==> config.mk <==
export PLATFORM = ihp-sg13g2
export DESIGN_NAME = vga_fifo_reader
export DESIGN_NICKNAME = d
export VERILOG_FILES = /design/src/rtl/vga_fifo_reader.sv
export SDC_FILE = /design/constraint.sdc
export NUM_CORES = 1
export LEC_CHECK = 0
export BUFFER_PORTS_ARGS = -buffer_cell sg13g2_buf_2
export CAP_MARGIN = 5
export CORE_MARGIN = 20
export CORE_UTILIZATION = 40
export CTS_CLUSTER_SIZE = 5
export DETAILED_ROUTE_END_ITERATION = 6
export SLEW_MARGIN = 20
export SYNTH_ARGS = -nofsm -noshare
export SYNTH_HDL_FRONTEND = slang
export SYNTH_SLANG_ARGS = --single-unit
==> constraint.sdc <==
create_clock -name clock -period 1.5 [get_ports clock]
set_input_delay 0.15 -clock clock [delete_from_list [all_inputs] [get_ports clock]]
set_output_delay 0.15 -clock clock [all_outputs]
set_load 0.1 [all_outputs]
==> src/rtl/vga_fifo_reader.sv <==
// VGA raster timing that pops one FIFO word per visible pixel; de/hsync/vsync/colour appear 1 cycle after the counters.
// No backpressure: the raster never stalls, an empty FIFO yields black. `VGA_UNDERRUN_FLAG_EN adds a sticky underrun output.
module vga_fifo_reader #(
   parameter int H_ACTIVE = 640,
   parameter int H_FP     = 16,
   parameter int H_SYNC   = 96,
   parameter int H_BP     = 48,
   parameter int V_ACTIVE = 480,
   parameter int V_FP     = 10,
   parameter int V_SYNC   = 2,
   parameter int V_BP     = 33
) (
   input  logic       clock,
   input  logic       reset,
   input  logic       E,
   input  logic [2:0] dataIn_RGB,
   output logic       RE,
   output logic [2:0] dataOut_RGB,
   output logic       hsync,
   output logic       vsync,
   output logic       de
`ifdef VGA_UNDERRUN_FLAG_EN
   ,
   output logic       underrun
`endif
);

   localparam int HT = H_ACTIVE + H_FP + H_SYNC + H_BP;
   localparam int VT = V_ACTIVE + V_FP + V_SYNC + V_BP;
   localparam int HW = $clog2(HT);
   localparam int VW = $clog2(VT);

   logic [HW-1:0] hcnt;
   logic [VW-1:0] vcnt;
   logic          active;
   logic          h_last;
   logic          v_last;
   logic          hs_zone;
   logic          vs_zone;
   logic          pop;

   // Comparisons done in 32-bit int so sync bounds equal to HT/VT never truncate.
   always_comb begin
      h_last  = (int'(hcnt) == HT - 1);
      v_last  = (int'(vcnt) == VT - 1);
      active  = (int'(hcnt) < H_ACTIVE) && (int'(vcnt) < V_ACTIVE);
      hs_zone = (int'(hcnt) >= H_ACTIVE + H_FP) && (int'(hcnt) < H_ACTIVE + H_FP + H_SYNC);
      vs_zone = (int'(vcnt) >= V_ACTIVE + V_FP) && (int'(vcnt) < V_ACTIVE + V_FP + V_SYNC);
   end

   assign RE = active & ~E & ~reset;

   always_ff @(posedge clock) begin
      if (reset) begin
         hcnt <= '0;
         vcnt <= '0;
      end else begin
         if (h_last) begin
            hcnt <= '0;
            vcnt <= v_last ? '0 : vcnt + VW'(1);
         end else begin
            hcnt <= hcnt + HW'(1);
         end
      end
   end

   always_ff @(posedge clock) begin
      if (reset) begin
         pop   <= 1'b0;
         de    <= 1'b0;
         hsync <= 1'b1;
         vsync <= 1'b1;
      end else begin
         pop   <= RE;
         de    <= active;
         hsync <= ~hs_zone;
         vsync <= ~vs_zone;
      end
   end

   // FIFO data arrives the cycle after the pop, so gating it with the registered pop aligns it with de.
   assign dataOut_RGB = pop ? dataIn_RGB : 3'b000;

`ifdef VGA_UNDERRUN_FLAG_EN
   always_ff @(posedge clock) begin
      if (reset)
         underrun <= 1'b0;
      else if (active && E)
         underrun <= 1'b1;
   end
`endif

endmodule

==> metrics.md, run 1 <==
| Metric | Value |
|---|---|
| CTS tree | done |
| HP Class | in -> reg |
| Sw frac | roughly 15% |
| Routed via count | approximately 950 |
| Reg power frac | approximately 74% |
| DRT iter0 DRCs | 39 |
| Area delta synth->final | 15.0% |
| Sw Pwr | between 0.15 and 0.2 mW |
| Combinational Power Share | between 4 and 5% |
| #FFs+latches synth | 24 |
| Core box area | between 5000 and 6000 µm² |
| Max stage delay on crit path | 0.25 ns |
| Pint | between 1 and 1.5 mW |
| Wirelength per Cell | 19.5 µm |
| Metal2 wire length | 1840 µm |
| Outcome | finished clean |
| Worst-margin pin slew | a little over 0.3 ns |
| Initial antenna violation count | 0 |
| WL Metal3 | approximately 1400 µm |
| Max-fanout violation count | 0 |
| Share of cells above drive strength 1 | between 10% and 20% |
| Grt ovf | 0 |
| VDD IR max | between 0.002 and 0.003 V |
| Tcrit/Tclk final | roughly 78% |
| Worst setup EP type | output port |
| WP data arrival | roughly 1.0 ns |
| Maximum fanout along the worst path | 8 |
| Setup_tns | 0 ns |
| LEAKAGE | around 180 nW |
| Leading area contributor after synthesis | dfrbpq_1 |
| Synthesized instance count | roughly 130 |
| Non-filler cells in the finished layout | 170 |
| Clock Latency Late Sink | between 0.15 and 0.2 ns |
| CTS Root Cell | buf_4 |
| Post-CTS Setup Repair Bufs | 0 |
| Worst path cell trace | o21ai_1, nand2_1, nor3_1, buf_2 |
| Die area | approximately 13,000 µm² |
| Distinct cell type count after synthesis | 24 |
| Drt total wl | around 3300 µm |
| Vias in the first global route | about 970 |
| Setup violations, final | 0 |
| GP Congestion | between 0.4 and 0.5 |
| Antenna Violating Nets Remaining | 0 |
| Synth area leaders | dfrbpq_1 52%, nor2_1 6.8%, nand4_1 5.3% |
| Largest net degree at the start of global routing | 9 |
| CTS sink count | 24 |
| Post-detail-place hpwl | approximately 2600 µm |
| IO Port Bufs | 12 |
| Seq/Total Area, Yosys | approximately 52% |
| Layout Nets | roughly 180 |
| Fmax | between 800 and 900 MHz |
| CTS buffer count | 5 |
| DRT Pass-1 Iters | 4 |
| Worst EP required | about 1.4 ns |
| Hold-fix buffers at CTS | 0 |
| Clk buf depth | 2 |
| Fin crit period | between 1 and 1.5 ns |
| Post-Syn Area | around 2300 µm² |
| Relative max-transition margin | 87.7% |
| Die height | approximately 120 µm |
| Post-synth top area share | between 50% and 60% |
| Setup Skew | between 0.003 and 0.004 ns |
| Io pins | 13 |
| Inserted Diodes | 0 |
| Max Slew Vio Count | 0 |
| Ys Warns | 1 |
| CP startpoint kind | flop |
| Drt drc | 0 |
| Initial core utilization | 42.1% |
| # Taps | 0 |
| Avg Cell Area, Syn | between 15 and 20 µm² |
| Final Hold Vio Count | 0 |
| Metal4 wire length | around 56 µm |
| Die W | roughly 120 µm |
| Vias/cell | between 5 and 6 |
| GRT Total Usage | 3.81% |
| Setup Crit Path Kind | reg -> out |
| H-tree levels | 2 |
| Cts repair resizes | 0 |
| Global-route wire length before repair | between 5000 and 6000 µm |
| CP max-delay cell | dfrbpq_1 |
| # Max-Cap Violations | 0 |
| PwrDens | about 450 nW/µm² |
| Placed insts | approximately 170 |
| Clock Pin Slew Worst Setup and Hold Paths | roughly 0.040 ns |
| Row cnt | 19 |
| RSZ-0062 raised after global routing | false |
| Clock Power Share | 21.3% |
logic make-up (layout without fill, tap and decap cells):
logic type,after synthesis,in the layout,share of synthesized area [%]
XOR/XNOR,12,12,7.74
other,1,24,0.322
multiplexers,3,3,2.42
flip-flops,24,24,52.2
AND/OR/NAND/NOR,74,74,31.0
buffers and inverters,7,23,2.26
AO/OA/AOI/OAI,10,10,4.03
layout by cell type (no fill, tap or decap), types with 4 or more instances in the layout:
master,count
nor2b_1,7
buf_2,12
buf_4,5
nand3_1,6
nand4_1,11
a21oi_1,5
nor2_1,21
nor3_1,5
and2_1,5
tiehi,24
nand2_1,6
xnor2_1,5
xor2_1,7
o21ai_1,5
buf_1,4
dfrbpq_1,24
cell type report:
type	instances	area, µm²
Clock buffer	5	72.6
Sequential cell	24	1180
Tie cell	24	174
Fill cell	325	2750
Inverter	2	10.9
Multi-Input combinational cell	99	1020
Timing Repair Buffer	16	138
critical path: cells and delay by family (launching register included):
family,cells,cell delay (ns)
flip-flops,1,0.25
buffers and inverters,1,0.24
AND/OR/NAND/NOR,2,0.21
AO/OA/AOI/OAI,1,0.14
synth_stat cells:
| library cell | count |
|---|---|
| dfrbpq_1 | 24 |
| or3_2 | 1 |
| nor2_1 | 21 |
| xor2_1 | 7 |
| nand4_1 | 11 |
| nand2_1 | 6 |
| inv_1 | 2 |
| nor4_1 | 2 |
| tiehi | 1 |
| nand3_1 | 6 |
| or3_1 | 3 |
| nor4_2 | 1 |
| and3_1 | 2 |
| buf_2 | 2 |
| buf_1 | 3 |
| and4_1 | 3 |
| a21oi_1 | 5 |
| o21ai_1 | 5 |
| mux2_1 | 3 |
| or2_1 | 1 |
| nor3_1 | 5 |
| nor2b_1 | 7 |
| xnor2_1 | 5 |
| and2_1 | 5 |
path summary, 6_finish.rpt:
kind                             start                   end  slack [ns]  depth (start not counted)
hold reg to reg     hcnt[0]$_SDFF_PP0_    hcnt[0]$_SDFF_PP0_        0.33                          1
hold / removal                       E        pop$_SDFF_PP0_        0.09                          2
setup / recovery    hcnt[8]$_SDFF_PP0_                    RE        0.32                          4
setup reg to reg  vcnt[1]$_SDFFE_PP0P_  vcnt[9]$_SDFFE_PP0P_        0.33                          4
stage by stage:
step / worst slack [ns] / total power, mW / area (µm²) / utilization, % / hold WS, ns
2_1_floorplan: 0.0136 / 0.918 / 2420 / - / 0.209
3_3_place_gp: 0.327 / 0.933 / 2520 / 47.1 / 0.286
3_5_place_dp: 0.336 / 0.934 / 2520 / 47.1 / 0.288
4_1_cts: 0.297 / 1.18 / 2590 / 48.5 / 0.0857
5_1_grt: 0.222 / 1.21 / 2590 / 48.5 / 0.0786
6_report: 0.325 / 1.17 / 2590 / 48.5 / 0.0899
power groups by stage:
stage | clock network, mW | registers (mW) | logic (mW)
after floorplan | 0 | 0.884 | 0.0339
after global placement | 0 | 0.880 | 0.0526
after detailed placement | 0 | 0.881 | 0.0531
after CTS | 0.261 | 0.870 | 0.0533
after global routing | 0.280 | 0.870 | 0.0581
final | 0.250 | 0.871 | 0.0533
flip-flops by register name, indices dropped and copies added, names as in the netlist:
| signal | cells |
|---|---|
| de | 1 |
| vsync | 1 |
| vcnt | 10 |
| hcnt | 10 |
| pop | 1 |
| hsync | 1 |
per-layer routing:
metal | vias up | global-route usage [%] | part of all wire [%]
Metal4 | 0 | 0 | 1.7
Metal1 | 532 | - | -
Metal2 | 410 | 9.96 | 56
Metal3 | 11 | 5.81 | 43
Metal5 | - | 0 | 0
Note: power is estimated with default switching activity, not from simulation.
==> inputs of run 2 (changes only) <==
Clock period 1.5 ns to 0.9 ns, I/O delays scaled along.
==> run 2 against run 1 <==
Compared with the run above: the flow now finishes with violations (setup timing); clock skew grew 0.0025 ns; sequential share of layout area fell by 7.0 points; via count up 19%; first-iteration DRC count increased by 77%; non-clock buffer count rose by 42; setup slack got worse by 0.49 ns; count of clock-buffer cells in the layout up 3.
==> metrics.md, run 2 (synthesized netlist as in run 1, its figures left out) <==
| Metric | Value |
|---|---|
| RSZ-0062 raised after global routing | true (was false) |
| Max stage delay on crit path | 0.21 ns (was 0.25 ns) |
| Reg2reg start | hcnt[1]$_SDFF_PP0_ (was vcnt[1]$_SDFFE_PP0P_) |
| Die area | 13,200 µm² (unchanged) |
| H-tree levels | 2 (unchanged) |
| Tcrit/Tclk final | 119% |
| Final worst-path setup slack | -0.168 ns (was 0.325 ns) |
| Worst setup EP type | output port (unchanged) |
| Worst path cell trace | buf_1, o21ai_1, nand2_1, nor3_2, buf_16 (was o21ai_1, nand2_1, nor3_1, buf_2) |
| Bufs and invs on worst path | 2 (was 1) |
| WP data arrival | 0.98 ns (was 1.03 ns) |
| Worst r2r path cells | 6 (was 4) |
| # Taps | 0 (unchanged) |
| Share of cells above drive strength 1 | 23.7% (was 11.2%) |
| Outcome | finished, violations left (was finished clean) |
| Fin crit period | around 1.1 ns |
| Die W | 115 µm (unchanged) |
| Grt ovf | 0 (unchanged) |
| GP Congestion | 0.453 (unchanged) |
| Placed Area | 2840 µm² (was 2520 µm²) |
| WL Metal3 | 1610 µm (was 1420 µm) |
| PwrDens | 657 nW/µm² (was 453 nW/µm²) |
| Final Hold Vio Count | 0 (unchanged) |
| Sw Pwr | 0.316 mW (was 0.173 mW) |
| Core box area | 5340 µm² (unchanged) |
| CTS tree | done (unchanged) |
| Largest net degree at the start of global routing | 9 (unchanged) |
| Initial core utilization | 42.1% (unchanged) |
| Vias/cell | 5.27 (was 5.61) |
| Routed via count | 1,133 (was 953) |
| Io pins | 13 (unchanged) |
| Clock Power Share | 23.1% (was 21.3%) |
| Reg power frac | 71.0% (was 74.2%) |
| Reg2reg end | vcnt[2]$_SDFFE_PP0P_ (was vcnt[9]$_SDFFE_PP0P_) |
| Clk buf depth | 2 (unchanged) |
| Hold EP | pop$_SDFF_PP0_ (unchanged) |
| CP max-delay cell | dfrbpq_2 (was dfrbpq_1) |
| Setup Crit Path Kind | reg -> out (unchanged) |
| Clock Pin Slew Worst Setup and Hold Paths | 0.05 ns (was 0.04 ns) |
| CP startpoint kind | flop (unchanged) |
| Drt drc | 0 (unchanged) |
| Setup violations, final | 19 (was 0) |
| Sw frac | 15.5% (was 14.8%) |
| Post-detail-place hpwl | 3180 µm (was 2600 µm) |
| Drt total wl | 4010 µm (was 3320 µm) |
| DRT Pass-1 Iters | 4 (unchanged) |
| Clock Latency Late Sink | 0.19 ns (about the same) |
| Fmax | approximately 940 MHz |
| Final instance area | 3110 µm² (was 2590 µm²) |
| R2r setup slk | -0.16 ns (was 0.33 ns) |
| Inserted Diodes | 0 (unchanged) |
| Area delta synth->final | 38.0% (was 15.0%) |
| Worst-margin pin slew | 0.219 ns (was 0.308 ns) |
| HP Class | in -> reg (unchanged) |
| Largest registers | hcnt: 10 flops, vcnt: 10 flops (unchanged) |
| Relative max-transition margin | 91.3% (was 87.7%) |
| Global-route wire length before repair | 6680 µm (was 5460 µm) |
| Layout Nets | 220 (was 178) |
| Row cnt | 19 (unchanged) |
| Max-fanout violation count | 0 (unchanged) |
| Pint | 1.73 mW (was 1.00 mW) |
| Worst hold slack | 0.0300 ns (was 0.0899 ns) |
| # Max-Cap Violations | 0 (unchanged) |
| CTS Root Cell | buf_4 (unchanged) |
| Die height | 115 µm (unchanged) |
| GRT Total Usage | 4.72% (was 3.81%) |
| Wirelength per Cell | 18.7 µm (was 19.5 µm) |
| Maximum fanout along the worst path | 4 (was 8) |
| CTS sink count | 24 (unchanged) |
| Hold_sp | E (unchanged) |
| Hold path cells | 2 (unchanged) |
| CTS buffer count | 5 (unchanged) |
| Antenna Violating Nets Remaining | 0 (unchanged) |
| Initial antenna violation count | 0 (unchanged) |
| LEAKAGE | 155 nW (was 179 nW) |
| Failing checks | setup timing |
| VDD IR max | 0.00624 V (was 0.00254 V) |
| Worst EP required | 0.81 ns (was 1.35 ns) |
| CP top delay family | simple AND/OR/NAND/NOR gates (was flip-flops) |
| Fill count | 296 (was 325) |
| IO Port Bufs | 12 (unchanged) |
| Setup Skew | 0.00557 ns (was 0.00305 ns) |
| Most frequent cells in the layout | 41 x buf_1, 24 x tiehi, 15 x dfrbpq_1, 15 x buf_2, 14 x nor2_1 (was 24 x dfrbpq_1, 24 x tiehi, 21 x nor2_1) |
| Hold-fix buffers at CTS | 0 (unchanged) |
| Vias in the first global route | 1,131 (was 974) |
| DRT iter0 DRCs | 69 (was 39) |
| Combinational Power Share | 5.9% (was 4.5%) |
| Metal4 wire length | 118 µm (was 56 µm) |
| Metal2 wire length | 2280 µm (was 1840 µm) |
| Max Slew Vio Count | 0 (unchanged) |
| Most common cell after layout, fill and taps aside | buf_1 |
[run 2: cell count changes in the layout (fill, tap and decap cells not counted), sizes merged]
cell / delta
buf: +45
[run 2: power groups by stage]
stage	Clock, mW	Combinational, mW	Sequential, mW
floorplan	0	0.0578	1.48
global placement	0	0.106	1.47
detailed placement	0	0.107	1.47
CTS	0.491	0.111	1.45
global route	0.540	0.132	1.45
finish	0.471	0.121	1.45
[run 2: cell type report]
class                      instances  area (µm²)  area share, %
inverter                           2        10.9          0.350
sequential                        24        1190           38.4
timing repair buffer              58         543           17.5
clock buffer                       8        94.3           3.04
multi-input combinational         99        1090           35.2
tie                               24         174           5.61
[run 2: how the worst max path moves through the flow]
stage | cells past startpoint | start | end
5_1_grt | 6 | hcnt[1]$_SDFF_PP0_ | vcnt[5]$_SDFFE_PP0P_
6_report | 5 | hcnt[7]$_SDFF_PP0_ | RE
3_5_place_dp | 4 | vcnt[2]$_SDFFE_PP0P_ | vcnt[8]$_SDFFE_PP0P_
3_3_place_gp | 4 | hcnt[3]$_SDFF_PP0_ | vcnt[8]$_SDFFE_PP0P_
4_1_cts | 5 | hcnt[7]$_SDFF_PP0_ | RE
2_1_floorplan | 4 | hcnt[0]$_SDFF_PP0_ | vcnt[8]$_SDFFE_PP0P_
[run 2: through the flow]
stage	worst slack (ns)	total power, mW	util, %	TNS (ns)	instances
6_report	-0.168	2.04	58.1	-2.63	215
3_3_place_gp	-0.0870	1.57	53.1	-0.511	198
5_1_grt	-0.232	2.12	58.1	-3.86	215
4_1_cts	-0.166	2.05	56.7	-1.65	210
3_5_place_dp	-0.141	1.57	53.1	-1.29	198
2_1_floorplan	-0.101	1.53	-	-0.550	154
[run 2: timing repair]
| item | 4_1_cts | 5_1_grt |
|---|---|---|
| setup endpoints to repair | 19 | 19 |
| gates resized for setup | 12 | 8 |
| setup buffers | 4 | 5 |
| pin swaps | 13 | 12 |
[run 2: layer usage]
layer	global-route usage [%]	vias up	share of wire, %
Metal1	-	620	-
Metal2	12.5	491	57
Metal3	6.96	22	40
Metal4	0.149	0	2.9
Metal5	0	-	0
==> inputs of run 3 (changes only) <==
Settings changed: CAP_MARGIN 5 to not set, CORE_MARGIN 20 to 24.
==> run 3 against run 2 <==
Compared with the run above: the flow still finishes with violations (setup timing); sequential share of layout area barely moved; flip-flop and latch count is the same; die area increased by 14%; setup slack lost 0.012 ns; clock power shrank 4%; via count down 2.7%; register-to-register slack got worse by 0.02 ns; sequential power about the same; critical path type is now reg -> reg; largest power group unchanged.
==> metrics.md, run 3 (synthesized netlist as in run 1, its figures left out) <==
| Metric | Value |
|---|---|
| CP max-delay cell | dfrbpq_2 (unchanged) |
| Initial core utilization | 41.9% (was 42.1%) |
| Worst path cell trace | buf_8, buf_8, buf_8, and2_1, nand4_1, buf_4, or3_1, a21oi_2 (was buf_1, o21ai_1, nand2_1, nor3_2, buf_16) |
| Wirelength per Cell | 18.8 µm (was 18.7 µm) |
| Power after layout | 2.02 mW (was 2.04 mW) |
| CTS tree | done (unchanged) |
| Share of cells above drive strength 1 | 24.6% (was 23.7%) |
| Critical path depth | 8 (was 5) |
| Most frequent cells in the layout | 34 x buf_1, 24 x tiehi, 15 x dfrbpq_1, 15 x buf_2, 14 x nor2_1 (was 41 x buf_1, 24 x tiehi, 15 x dfrbpq_1, 15 x buf_2, 14 x nor2_1) |
| Hold_sp | E (unchanged) |
| Final worst-path setup slack | -0.180 ns (was -0.168 ns) |
| Grt ovf | 0 (unchanged) |
| Largest registers | hcnt: 10 flops, vcnt: 10 flops (unchanged) |
| Worst setup EP type | flop (was output port) |
| Core box area | 5380 µm² (was 5340 µm²) |
| Top cell by count, worst path | buf_8 |
| # Taps | 0 (unchanged) |
| Global-route wire length before repair | 6380 µm (was 6680 µm) |
| Worst r2r path cells | 8 (was 6) |
| Drt total wl | 3970 µm (was 4010 µm) |
| Hold-fix buffers at CTS | 0 (unchanged) |
| Post-detail-place hpwl | 3080 µm (was 3180 µm) |
| Vias in the first global route | 1,135 (was 1,131) |
| WP data arrival | 1.15 ns (was 0.98 ns) |
| Worst EP required | 0.97 ns (was 0.81 ns) |
| Die height | 123 µm (was 115 µm) |
| Setup Crit Path Kind | reg -> reg (was reg -> out) |
| Drt drc | 0 (unchanged) |
| VDD IR max | 0.00405 V (was 0.00624 V) |
| Maximum fanout along the worst path | 8 (was 4) |
| Vias/cell | 5.22 (was 5.27) |
| Fin crit period | 1.08 ns (was 1.07 ns) |
| DRT Pass-1 Iters | 4 (unchanged) |
| GP Congestion | 0.540 (was 0.453) |
| WL Metal3 | 1690 µm (was 1610 µm) |
| CTS sink count | 24 (unchanged) |
| Layout Nets | 216 (was 220) |
| Area delta synth->final | 37.8% (was 38.0%) |
| Metal2 wire length | 2210 µm (was 2280 µm) |
| Most common cell after layout, fill and taps aside | buf_1 (unchanged) |
| Max-fanout violation count | 0 (unchanged) |
| GRT Total Usage | 3.66% (was 4.72%) |
| Clock Pin Slew Worst Setup and Hold Paths | 0.05 ns (about the same) |
| Die W | 123 µm (was 115 µm) |
| RSZ-0062 raised after global routing | true (unchanged) |
| Reg2reg start | hcnt[8]$_SDFF_PP0_ (was hcnt[1]$_SDFF_PP0_) |
| CP startpoint kind | flop (unchanged) |
| HP Class | in -> reg (unchanged) |
| CTS Root Cell | buf_4 (unchanged) |
| Largest net degree at the start of global routing | 9 (unchanged) |
| Hold EP | pop$_SDFF_PP0_ (unchanged) |
| Setup violations, final | 18 (was 19) |
| Fmax | 926 MHz (was 937 MHz) |
| Io pins | 13 (unchanged) |
| Failing checks | setup timing (unchanged) |
| Relative max-transition margin | 91.1% (was 91.3%) |
| Final instance area | 3100 µm² (was 3110 µm²) |
| Die area | 15,100 µm² (was 13,200 µm²) |
| # Max-Cap Violations | 0 (unchanged) |
| H-tree levels | 2 (unchanged) |
| Worst-margin pin slew | 0.223 ns (was 0.219 ns) |
| Max Slew Vio Count | 0 (unchanged) |
| Row cnt | 19 (unchanged) |
| Inserted Diodes | 0 (unchanged) |
| Clock Latency Late Sink | 0.19 ns (about the same) |
| R2r setup slk | -0.18 ns (was -0.16 ns) |
| Clk buf depth | 2 (unchanged) |
| Reg2reg end | vcnt[3]$_SDFFE_PP0P_ (was vcnt[2]$_SDFFE_PP0P_) |
| Antenna Violating Nets Remaining | 0 (unchanged) |
| Tcrit/Tclk final | 120% (was 119%) |
| CP top delay family | simple AND/OR/NAND/NOR gates (unchanged) |
| PwrDens | 650 nW/µm² (was 657 nW/µm²) |
| Max stage delay on crit path | 0.21 ns (about the same) |
| Initial antenna violation count | 0 (unchanged) |
| Outcome | finished, violations left (unchanged) |
| IO Port Bufs | 12 (unchanged) |
| Routed via count | 1,102 (was 1,133) |
| Bufs and invs on worst path | 4 (was 2) |
| LEAKAGE | 164 nW (was 155 nW) |
| Final Hold Vio Count | 0 (unchanged) |
| DRT iter0 DRCs | 59 (was 69) |
| Hold path cells | 2 (unchanged) |
| Setup_tns | -2.36 ns (was -2.63 ns) |
| CTS buffer count | 5 (unchanged) |
| Metal4 wire length | 68 µm (was 118 µm) |
| Placed Area | 2830 µm² (was 2840 µm²) |
| Setup Skew | 0.00653 ns (was 0.00557 ns) |
-- run 3: timing repair --
item	4_1_cts	5_1_grt
resized for setup	12	14
setup buffers	7	2
pin swaps	21	8
setup endpoints to repair	19	20
-- run 3: stage by stage --
stage / utilization [%] / hold WS [ns] / cells / setup slack (ns)
2_1_floorplan: - / 0.149 / 154 / -0.101
3_3_place_gp: 52.7 / 0.230 / 197 / -0.0933
3_5_place_dp: 52.7 / 0.233 / 197 / -0.104
4_1_cts: 56.4 / 0.0293 / 211 / -0.178
5_1_grt: 57.7 / 0.0238 / 211 / -0.242
6_report: 57.7 / 0.0322 / 211 / -0.180
-- run 3: layer usage --
| layer | share of wire (%) | track usage, % |
|---|---|---|
| Metal2 | 56 | 8.78 |
| Metal4 | 1.7 | 0.361 |
| Metal5 | 0 | 0 |
| Metal3 | 43 | 5.85 |
-- run 3: worst register-to-register path: cells and delay by family, from the launching register on --
family	cells	stage delay, ns
buf+inv	4	0.33
compound gates	1	0.07
simple gates	3	0.34
flops	1	0.21
-- run 3: worst max path at each step --
| stage | start | endpoint | slack (ns) |
|---|---|---|---|
| 2_1_floorplan | hcnt[0]$_SDFF_PP0_ | vcnt[8]$_SDFFE_PP0P_ | -0.10 |
| 3_3_place_gp | hcnt[3]$_SDFF_PP0_ | vcnt[8]$_SDFFE_PP0P_ | -0.09 |
| 3_5_place_dp | hcnt[3]$_SDFF_PP0_ | vcnt[8]$_SDFFE_PP0P_ | -0.10 |
| 4_1_cts | hcnt[8]$_SDFF_PP0_ | RE | -0.18 |
| 5_1_grt | hcnt[8]$_SDFF_PP0_ | vcnt[0]$_SDFFE_PP0P_ | -0.24 |
| 6_report | hcnt[8]$_SDFF_PP0_ | vcnt[3]$_SDFFE_PP0P_ | -0.18 |
-- run 3: report_power, final --
group | internal (mW) | switching, mW
Sequential | 1.45 | 0.00542
Combinational | 0.0357 | 0.0794
Clock | 0.242 | 0.210
Total | 1.72 | 0.295
-- run 3: area by class of cell --
type	instances	area, µm²
Fill cell	278	2280
Sequential cell	24	1190
Multi-Input combinational cell	99	1080
Timing Repair Buffer	54	553
Tie cell	24	174
Clock buffer	8	94.3
Inverter	2	10.9
